--- config.mk ---
export PLATFORM = asap7
export DESIGN_NAME = imem_boot_loader
export DESIGN_NICKNAME = d
export VERILOG_FILES = /design/src/rtl/imem_boot_loader.sv
export SDC_FILE = /design/constraint.sdc
export NUM_CORES = 1
export LEC_CHECK = 0
export ABC_CLOCK_PERIOD_IN_PS = 512
export BUFFER_PORTS_ARGS = -buffer_cell BUFx4_ASAP7_75t_R
export CORE_ASPECT_RATIO = 0.9
export CORE_MARGIN = 1
export CORE_UTILIZATION = 45
export CORNER = BC
export CTS_BUF_LIST = BUFx4_ASAP7_75t_R BUFx8_ASAP7_75t_R BUFx16f_ASAP7_75t_R
export DETAILED_ROUTE_END_ITERATION = 12
export HOLD_SLACK_MARGIN = 10.0
export PLACE_DENSITY = 0.66
export SYNTH_ARGS = -nofsm -noshare
export SYNTH_HDL_FRONTEND = slang
export SYNTH_SLANG_ARGS = --single-unit
--- constraint.sdc ---
# times in ps, capacitances in fF
create_clock -name clk -period 512 [get_ports clk]
set_input_delay 51.2 -clock clk [delete_from_list [all_inputs] [get_ports clk]]
set_output_delay 51.2 -clock clk [all_outputs]
set_load 1 [all_outputs]
--- src/rtl/imem_boot_loader.sv ---
// rtl/imem_boot_loader.sv - loads a framed program image from the UART byte stream into instruction memory
module imem_boot_loader #(
    parameter int          ADDR_W    = 8,
    parameter int          TIMEOUT   = 1000000,
    parameter logic [7:0]  SYNC_BYTE = 8'hA5
) (
    input  logic              clk,
    input  logic              reset,
    input  logic              start,
    input  logic [7:0]        rx_data,
    input  logic              rx_valid,
    input  logic [31:0]       cpu_pc,
    output logic [ADDR_W-1:0] imem_addr,
    output logic              imem_we,
    output logic [ADDR_W-1:0] imem_waddr,
    output logic [31:0]       imem_wdata,
    output logic              cpu_hold,
    output logic              boot_pulse,
    output logic              load_done,
    output logic              load_err
);

    localparam logic [2:0] S_IDLE  = 3'd0;
    localparam logic [2:0] S_SYNC  = 3'd1;
    localparam logic [2:0] S_LEN_H = 3'd2;
    localparam logic [2:0] S_LEN_L = 3'd3;
    localparam logic [2:0] S_DATA  = 3'd4;
    localparam logic [2:0] S_CSUM  = 3'd5;
    localparam logic [2:0] S_DONE  = 3'd6;
    localparam logic [2:0] S_ERR   = 3'd7;

    localparam int              TW      = $clog2(TIMEOUT + 1);
    localparam logic [16:0]     MAX_LEN = 17'd1 << ADDR_W;
    localparam logic [ADDR_W:0] ONE_W   = 1;

    logic [2:0]        state;
    logic [7:0]        len_h;
    logic [15:0]       len;
    logic [ADDR_W:0]   word_cnt;
    logic [1:0]        byte_cnt;
    logic [23:0]       shift;
    logic [7:0]        csum;
    logic [TW-1:0]     tmo_cnt;
    logic [15:0]       len_full;
    logic [ADDR_W:0]   word_next;
    logic              unused_pc_bits;

    assign len_full       = {len_h, rx_data};
    assign word_next      = word_cnt + ONE_W;
    assign imem_addr      = cpu_hold ? imem_waddr : cpu_pc[ADDR_W+1:2];
    assign unused_pc_bits = ^{cpu_pc[31:ADDR_W+2], cpu_pc[1:0]};

    always_ff @(posedge clk) begin
        if (!reset) begin
            state      <= S_IDLE;
            len_h      <= '0;
            len        <= '0;
            word_cnt   <= '0;
            byte_cnt   <= '0;
            shift      <= '0;
            csum       <= '0;
            tmo_cnt    <= '0;
            imem_we    <= 1'b0;
            imem_waddr <= '0;
            imem_wdata <= '0;
            cpu_hold   <= 1'b0;
            boot_pulse <= 1'b0;
            load_done  <= 1'b0;
            load_err   <= 1'b0;
        end else begin
            imem_we    <= 1'b0;
            boot_pulse <= 1'b0;
            case (state)
                S_IDLE, S_DONE, S_ERR: begin
                    // start has priority; a byte arriving alongside it is dropped
                    if (start) begin
                        state     <= S_SYNC;
                        cpu_hold  <= 1'b1;
                        load_done <= 1'b0;
                        load_err  <= 1'b0;
                        csum      <= '0;
                        byte_cnt  <= '0;
                        word_cnt  <= '0;
                        tmo_cnt   <= '0;
                    end
                end
                S_SYNC: begin
                    if (rx_valid && rx_data == SYNC_BYTE) begin
                        state   <= S_LEN_H;
                        tmo_cnt <= '0;
                    end
                end
                default: begin
                    if (rx_valid) begin
                        tmo_cnt <= '0;
                        if (state == S_LEN_H) begin
                            len_h <= rx_data;
                            state <= S_LEN_L;
                        end else if (state == S_LEN_L) begin
                            if (len_full == 16'd0 || {1'b0, len_full} > MAX_LEN) begin
                                state    <= S_ERR;
                                load_err <= 1'b1;
                            end else begin
                                len   <= len_full;
                                state <= S_DATA;
                            end
                        end else if (state == S_DATA) begin
                            shift    <= {shift[15:0], rx_data};
                            csum     <= csum ^ rx_data;
                            byte_cnt <= byte_cnt + 2'd1;
                            if (byte_cnt == 2'd3) begin
                                imem_wdata <= {shift, rx_data};
                                imem_waddr <= word_cnt[ADDR_W-1:0];
                                imem_we    <= 1'b1;
                                word_cnt   <= word_next;
                                if (17'(word_next) == {1'b0, len})
                                    state <= S_CSUM;
                            end
                        end else begin
                            if (rx_data == csum) begin
                                state      <= S_DONE;
                                cpu_hold   <= 1'b0;
                                boot_pulse <= 1'b1;
                                load_done  <= 1'b1;
                            end else begin
                                state    <= S_ERR;
                                load_err <= 1'b1;
                            end
                        end
                    end else if (tmo_cnt == TW'(TIMEOUT - 1)) begin
                        state    <= S_ERR;
                        load_err <= 1'b1;
                    end else if (tmo_cnt != TW'(TIMEOUT)) begin
                        tmo_cnt <= tmo_cnt + 1'b1;
                    end
                end
            endcase
        end
    end

endmodule

==> summary.md, run 1 <==
| Metric | Value |
|---|---|
| Power density cells | `12360 nW/µm²` |
| Synthesis-stage register bit count | `135` |
| DIE AREA | `269.5 µm²` |
| Max FO, Critical Path | `55` |
| Reg2reg start | `state[2]` |
| Gr usage total | `7.964%` |
| Max-cap viol count | `0` |
| RSZ-0062 raised after global routing | `false` |
| Setup Fix Bufs, Post-CTS | `0` |
| Final worst-path cycle share | `65.92%` |
| Simple-Gate Fraction of Synth Area | `18.71%` |
| Share of layout cells above drive strength 1 | `39.52%` |
| Max Fclk | `2.963 GHz` |
| Crit path DAT | `403 ps` |
| Post-synth top flop | `DFFHQNx1` |
| Detailed placer's ending HPWL | `1.174 mm` |
| Setup total negative slack | `0 ps` |
| Clk sink count | `135` |
| Clock root buffer master | `BUFx4` |
| Worst Path Required | `577 ps` |
| Clock buffer depth | `2` |
| Final net count | `828` |
| H-Tree Depth | `4` |
| GRT busiest layer | `M2` |
| Synth area leaders | `DFFHQNx1 42%, OA211x2 10%, AO21x1 5.7%, OA21x2 5.3%, NAND2x1 4.7%` |
| Final setup violation count | `0` |
| Crit path launch | `state[2]` |
| Cts repair resizes | `0` |
| Post-Syn Area | `93.49 µm²` |
| Layout area overhead | `17.11%` |
| Post-synth ARST share | `0%` |
| CP Class | `reg -> reg` |
| CTS tree | `done` |
| Hold slack final | `12.13 ps` |
| DR WL/cell | `1.936 µm` |
| Slew Limit Fails | `0` |
| Routability cong. | `0.5344` |
| Site row count | `50` |
| Layout Skew | `12.15 ps` |
| Worst hold path cell count | `4` |
| Relative slew slack | `36.11%` |
| Router iterations before antenna repair | `4` |
| Cell accounting for the most synthesized area | `DFFHQNx1` |
| R2R Setup Slk | `174 ps` |
| Worst-Skew Late Latency | `84 ps` |
| Die Wd | `17.19 µm` |
| Crit start category | `register` |
| Register area share after synthesis | `42.11%` |
| Congestion Overflow GR | `0` |
| Post-DRT Antenna Nets | `0` |
| Net count after synthesis | `768` |
| DRC Markers | `0` |
| Outcome | `completed` |
| Yosys top cell area share | `42.11%` |
| Post-Route WL | `1.737 mm` |
| Yosys warnings | `1` |
| M2 Track Usage GR | `18.78%` |
| HP Start | `start` |
| Ports | `97` |
| Adder-cell share of the synthesized area | `0%` |
| IO Port Bufs | `72` |
| Number of global-route vias before repair | `5968` |
| Via density | `7.191` |
| Leakage power | `75.07 nW` |
| Setup crit end kind | `register` |
| Most common cell in the netlist | `DFFHQNx1` |
| Worst Max-Slew Pin Slew | `204.4 ps` |
| Die H | `15.67 µm` |
| Design area | `109.5 µm²` |
| Final critical-path required period | `337.5 ps` |
| DP Area | `100.0 µm²` |
| XOR/XNOR Fraction of Synth Area | `4.850%` |
| Commonest cells in the netlist | `135 x DFFHQNx1, 97 x INVx1, 81 x OA211x2` |
| GR Layer Usage M3 | `15.36%` |
| R2R depth | `7` |
| Core Region | `204.1 µm²` |
| Worst reg2reg endpoint | `word_cnt[4]` |
| Fin. Hold Viols | `0` |
| Hold Path End | `load_err` |
| VDD IR max | `3.755 mV` |
| Starting density of the core | `45.80%` |
| First DRT Iteration DRCs | `217` |
| Synthesized area per cell | `0.1291 µm²` |
| Largest net degree at the start of global routing | `107` |
| Vias | `6450` |
| M4 Use GR | `2.626%` |
| First-pass GRT wire length | `2.844 mm` |
| Worst min path class | `in -> reg` |
| Compound-Gate Fraction of Synth Area | `25.39%` |
| Synth cell types | `35` |
| Diode count | `0` |
| Worst-path clk slew | `12 ps` |
| Num CTS Buffers | `17` |
| Largest family of logic cells by synthesized area | `compound AO/OA/AOI/OAI gates` |
| Mapped Cells | `724` |
routing by layer:
metal  vias to the layer above  wire length (µm)
M3                         327               832
M2                        3468               722
M1                        2604                 -
M5                           0                42
M7                           -                 0
M6                           0                 0
M4                          51               141
through the flow:
stage	utilization (%)	power, mW	instances	setup slack, ps
CTS	53.35	1.353	889	184.1
floorplan	-	0.7587	724	263.0
global placement	49.01	0.7840	847	190.6
global route	53.64	1.385	897	165.6
detailed placement	49.01	0.7891	847	184.9
finish	53.64	1.353	897	174.5
placed cells by master, fill, tap and decap left out, types with 4 or more instances in the layout:
cell type / instances
DFFHQNx1: 135
INVx1: 97
OA211x2: 81
BUFx4: 73
AO21x1: 61
NAND2x1: 50
OA21x2: 49
NOR2x1: 28
AND3x1: 24
AND2x2: 23
OR3x1: 20
BUFx2: 18
BUFx16f: 16
XOR2x2: 15
OR4x1: 12
OAI21x1: 11
XNOR2x2: 10
AND4x1: 8
OR5x1: 8
INVx6: 8
AO32x1: 7
AND5x1: 6
OR2x2: 5
AOI21x1: 4
sequential cells by signal (all words and copies together), names as in the netlist:
signal,cells
byte_cnt,2
imem_we,1
len,16
csum,8
state,3
len_h,8
boot_pulse,1
load_done,1
imem_waddr,8
load_err,1
word_cnt,9
imem_wdata,32
shift,24
cpu_hold,1
tmo_cnt,20
power by group:
group / internal [mW] / switching (mW) / total [mW]
Sequential: 0.451 / 0.0331 / 0.484
Combinational: 0.149 / 0.148 / 0.297
Clock: 0.337 / 0.235 / 0.572
how the worst max path moves through the flow:
stage | to | slack [ps] | depth (start not counted)
3_3_place_gp | word_cnt[4] | 191 | 7
4_1_cts | word_cnt[4] | 184 | 7
5_1_grt | word_cnt[4] | 166 | 7
3_5_place_dp | word_cnt[4] | 185 | 7
6_report | word_cnt[4] | 174 | 7
2_1_floorplan | state[1] | 263 | 8
critical path: stages (launching register included):
cell and delay, ps:
DFFHQNx1 59, INVx1 39, AND3x2 86, AND2x2 41
NAND2x1 19, INVx1 27, AO21x1 16, AO32x1 18
final cells by class:
cell class | instances | area [µm²]
inverter | 99 | 4.374
sequential | 135 | 39.37
tap | 100 | 2.916
clock inverter | 15 | 2.887
timing repair buffer | 93 | 8.923
multi-input combinational | 438 | 45.78
fill | 984 | 94.64
clock buffer | 17 | 5.234
timing repair:
action / CTS / global route
hold buffers: 10 / 8
setup endpoints to repair: 0 / 0
hold endpoints to repair: 39 / 10
logic make-up after synthesis:
| kind of cell | count (synthesis) |
|---|---|
| compound gates | 222 |
| simple gates | 188 |
| buf+inv | 151 |
| flops | 135 |
| xor+xnor | 28 |
Note: power is estimated with default switching activity, not from simulation.
==> run 2, diff against run 1 <==
ABC_CLOCK_PERIOD_IN_PS = 345   (was 512)
clock period = 345 ps   (was 512 ps; I/O delays follow)
==> summary.md, run 2 (same netlist as run 1, synthesis figures left out) <==
| Metric | Value |
|---|---|
| Outcome | `completed` |
| Fin. Hold Viols | `0` |
| Relative slew slack | `28.54%` |
| Site row count | `50` |
| Worst min path class | `in -> reg` |
| DP Worst Slack | `62.79 ps` |
| Setup crit end kind | `register` |
| Placed cells | `848` |
| Worst-Skew Late Latency | `79 ps` |
| Num CTS Buffers | `17` |
| Diode count | `0` |
| Layout Skew | `6.167 ps` |
| Max-cap viol count | `0` |
| Die H | `15.67 µm` |
| CP cell instances | `XNOR2x2, NOR2x1, INVx1, AOI211x1, OR5x1, OR4x1, AND3x1` |
| Post-route worst setup slack | `75.67 ps` |
| Gr usage total | `8.119%` |
| IO Port Bufs | `72` |
| CP bufs+invs | `1` |
| Max FO, Critical Path | `13` |
| Clock root buffer master | `BUFx4` |
| Reg with most FFs | `imem_wdata` |
| Final critical-path required period | `269.3 ps` |
| Cts repair resizes | `0` |
| H-Tree Depth | `4` |
| Layout area overhead | `17.90%` |
| Clk sink count | `135` |
| CTS tree | `done` |
| Final worst-path cycle share | `78.07%` |
| Finished Layout Cells | `906` |
| CP Class | `reg -> reg` |
| Vias | `6633` |
| Leakage power | `75.94 nW` |
| Commonest non-fill, non-tap cell in the layout | `DFFHQNx1` |
| R2R depth | `7` |
| Pwr Total | `2.027 mW` |
| Setup total negative slack | `0 ps` |
| First-pass GRT wire length | `2.897 mm` |
| Ports | `97` |
| Crit path DAT | `341 ps` |
| Worst path max stage delay | `66 ps` |
| Die Wd | `17.19 µm` |
| DIE AREA | `269.5 µm²` |
| Worst Path Required | `417 ps` |
| Clock buffer depth | `2` |
| Fillers | `979` |
| Congestion Overflow GR | `0` |
| Router iterations before antenna repair | `4` |
| Starting density of the core | `45.80%` |
| Crit start category | `register` |
| Number of flip-flops in the largest register | `32` |
| Final net count | `837` |
| Worst Max-Slew Pin Slew | `228.7 ps` |
| Hold slack final | `11.46 ps` |
| Routability cong. | `0.5359` |
| Final Core Density | `54.00%` |
| Via density | `7.321` |
| Power density cells | `18390 nW/µm²` |
| Post-Route WL | `1.791 mm` |
| Number of global-route vias before repair | `6051` |
| Slowest stage cell, crit path | `DFFHQNx1` |
| CP Depth | `7` |
| Biggest regs | `imem_wdata x32, shift x24, tmo_cnt x20` |
| DP Area | `100.2 µm²` |
| Core Region | `204.1 µm²` |
| Detailed placer's ending HPWL | `1.167 mm` |
| DRC Markers | `0` |
| VDD IR max | `6.350 mV` |
| Setup Fix Bufs, Post-CTS | `0` |
| Most frequent cells in the layout | `135 x DFFHQNx1, 97 x INVx1, 81 x OA211x2` |
| Worst hold path cell count | `2` |
| DR WL/cell | `1.977 µm` |
| First DRT Iteration DRCs | `227` |
| Slew Limit Fails | `0` |
| Post-DRT Antenna Nets | `0` |
| Largest net degree at the start of global routing | `107` |
| RSZ-0062 raised after global routing | `false` |
| Worst-path clk slew | `11 ps` |
| Final setup violation count | `0` |
| Design area | `110.2 µm²` |
| Share of layout cells above drive strength 1 | `40.20%` |
| Max Fclk | `3.713 GHz` |
| CP top delay family | `simple AND/OR/NAND/NOR gates` |
[run 2: cell types whose count changed in the layout (fill, tap and decap cells not counted)]
| cell | before | now |
|---|---|---|
| BUFx16f | 16 | 17 |
| BUFx2 | 18 | 26 |
| BUFx6f | 0 | 1 |
| CKINVDCx5p33 | 2 | 4 |
| CKINVDCx6p67 | 2 | 0 |
| CKINVDCx8 | 1 | 0 |
| INVx5 | 0 | 1 |
| INVx6 | 8 | 4 |
| INVx8 | 2 | 5 |
[run 2: area by class of cell]
class	count	area, µm²	share of cell area, %
Sequential cell	135	39.37	35.71
Timing Repair Buffer	102	9.652	8.757
Clock inverter	14	2.581	2.341
Clock buffer	18	5.555	5.040
Multi-Input combinational cell	438	45.78	41.53
Inverter	99	4.374	3.968
Tap cell	100	2.916	2.645
[run 2: repair_timing]
item	CTS	global route
endpoints found under the setup margin	0	0
endpoints found under the hold margin	46	4
hold buffers	23	3
[run 2: per-layer routing]
layer	up-vias	share of wire, %	track usage, %	routed length [µm]
M7	-	0	0	0
M5	0	2.3	2.349	42
M6	0	0	0	0
M2	3644	42	19.36	751
M4	49	7.7	2.224	138
M1	2621	-	-	-
M3	319	48	15.64	859
[run 2: path summary, 6_finish.rpt]
| check | slack, ps | endpoint | from |
|---|---|---|---|
| setup / recovery | 76 | tmo_cnt[18] | state[1] |
| setup reg to reg | 76 | tmo_cnt[18] | state[1] |
| hold / removal | 11 | word_cnt[4] | reset |
| hold reg to reg | 36 | len[11] | len[11] |
[run 2: report_power, final]
part / leakage, nW / switching, mW / total, mW / internal, mW
clock: 7.12 / 0.347 / 0.865 / 0.518
combinational: 46.6 / 0.220 / 0.444 / 0.224
sequential: 22.2 / 0.0496 / 0.719 / 0.669
[run 2: worst register-to-register path, stage by stage, from the launching register on]
cell and delay [ps]:
DFFHQNx1 66, XNOR2x2 37, NOR2x1 17, INVx1 15, AOI211x1 24, OR5x1 60, OR4x1 32, AND3x1 13
==> run 3, diff against run 2 <==
ABC_CLOCK_PERIOD_IN_PS = 260   (was 345)
clock period = 260 ps   (was 345 ps; I/O delays follow)
==> summary.md, run 3 (same netlist as run 1, synthesis figures left out) <==
| Metric | Value |
|---|---|
| GRT busiest layer | `M2` |
| Setup crit end kind | `register` |
| Worst path max stage delay | `57 ps` |
| Worst min path class | `in -> reg` |
| M2 Track Usage GR | `20.06%` |
| Final setup violation count | `0` |
| VDD IR max | `9.091 mV` |
| Via density | `7.167` |
| First DRT Iteration DRCs | `195` |
| GR Layer Usage M3 | `16.36%` |
| First-pass GRT wire length | `2.972 mm` |
| Final net count | `877` |
| Setup Fix Bufs, Post-CTS | `0` |
| Outcome | `completed` |
| Worst Path Required | `333 ps` |
| Commonest non-fill, non-tap cell in the layout | `DFFHQNx1` |
| Max FO, Critical Path | `11` |
| DRC Markers | `0` |
| Final Core Density | `55.98%` |
| Number of global-route vias before repair | `6274` |
| Ports | `97` |
| CP cell instances | `OA211x2, AO32x1, OR5x1, OR4x1, AND3x1` |
| Worst Max-Slew Pin Slew | `96.32 ps` |
| Fin. Hold Viols | `0` |
| Fillers | `977` |
| CP bufs+invs | `0` |
| Crit path DAT | `322 ps` |
| Clock buffer depth | `2` |
| Max-cap viol count | `0` |
| Vias | `6780` |
| Leakage power | `79.50 nW` |
| CTS tree | `done` |
| DP Area | `102.9 µm²` |
| RSZ-0062 raised after global routing | `false` |
| Number of flip-flops in the largest register | `32` |
| Power density cells | `23460 nW/µm²` |
| Detailed placer's ending HPWL | `1.240 mm` |
| Clock root buffer master | `BUFx4` |
| Die Wd | `17.19 µm` |
| CP top delay family | `simple AND/OR/NAND/NOR gates` |
| Final critical-path required period | `248.4 ps` |
| Gr usage total | `8.418%` |
| DIE AREA | `269.5 µm²` |
| Crit start category | `register` |
| Die H | `15.67 µm` |
| Pwr Total | `2.681 mW` |
| Routed length on M4 | `138 µm` |
| Biggest regs | `imem_wdata x32, shift x24, tmo_cnt x20` |
| Reg with most FFs | `imem_wdata` |
| Layout area overhead | `22.22%` |
| Post-Route WL | `1.853 mm` |
| Share of layout cells above drive strength 1 | `43.26%` |
| Layout Skew | `7.053 ps` |
| Most frequent cells in the layout | `134 x DFFHQNx1, 96 x INVx1, 81 x OA211x2` |
| Clk sink count | `135` |
| Final worst-path cycle share | `95.55%` |
| Post-DRT Antenna Nets | `0` |
| CP Class | `reg -> reg` |
| Worst-path clk slew | `11 ps` |
| M2 WL | `782 µm` |
| Congestion Overflow GR | `0` |
| Worst-Skew Late Latency | `80 ps` |
| Num CTS Buffers | `17` |
| Site row count | `50` |
| Slowest stage cell, crit path | `OR5x1` |
| H-Tree Depth | `4` |
| DR WL M3 | `890 µm` |
| DP Worst Slack | `-1.139 ps` |
| DR WL/cell | `1.959 µm` |
| Post-route worst setup slack | `11.58 ps` |
| IO Port Bufs | `72` |
| Diode count | `0` |
| Router iterations before antenna repair | `4` |
| Core Region | `204.1 µm²` |
| Design area | `114.3 µm²` |
| Relative slew slack | `69.90%` |
| Routability cong. | `0.5350` |
| Slew Limit Fails | `0` |
| Max Fclk | `4.025 GHz` |
| Starting density of the core | `45.80%` |
| Largest net degree at the start of global routing | `52` |
| M4 Use GR | `2.224%` |
==> run 3: changes by cell type in the layout (fill, tap and decap cells not counted), sizes merged <==
| cell | delta |
|---|---|
| CKINVDC | +5 |
| BUF | +39 |
| INV | -4 |
==> run 3: path summary, 6_finish.rpt <==
path | startpoint | endpoint | slack, ps | cells after the start
worst max register to register | state[2] | tmo_cnt[18] | 12 | 5
worst min register to register | len[11] | len[11] | 36 | 1
worst max-delay path | state[2] | tmo_cnt[18] | 12 | 5
worst min-delay path | start | load_done | 11 | 5
==> run 3: area by class of cell <==
cell class                 instances  area [µm²]  share of cell area, %
clock buffer                      17       5.234                  4.581
sequential                       135       39.38                  34.46
inverter                          99       4.389                  3.841
clock inverter                    15       3.499                  3.062
multi-input combinational        438       45.78                  40.07
tap                              100       2.916                  2.552
timing repair buffer             142       13.06                  11.43
==> run 3: metrics by stage <==
stage	cells	setup TNS [ps]	hold WS (ps)
2_1_floorplan	724	0	31.57
3_3_place_gp	878	0	35.92
3_5_place_dp	878	-1.139	35.75
4_1_cts	945	0	10.20
5_1_grt	946	0	10.04
6_report	946	0	10.79
==> run 3: power breakdown <==
group,switching (mW),internal [mW]
clock,0.442,0.649
combinational,0.309,0.332
sequential,0.0608,0.889
total,0.811,1.87
==> run 3: worst min-delay path, cell delays in order <==
cell and delay [ps]:
BUFx2 10, BUFx4 19, AO32x1 16, AND3x1 13, OA21x2 16
==> run 3: repair_timing <==
| item | 4_1_cts | 5_1_grt |
|---|---|---|
| resized for setup | 0 | 2 |
| hold buffers | 35 | 1 |
| endpoints found under the setup margin | 0 | 2 |
| hold endpoints to repair | 52 | 1 |
==> run 3: layer usage <==
layer / part of all wire, % / vias up
M1: - / 2701
M6: 0 / 0
M5: 2.2 / 0
M2: 42 / 3704
M7: 0 / -
M3: 48 / 320
M4: 7.4 / 55
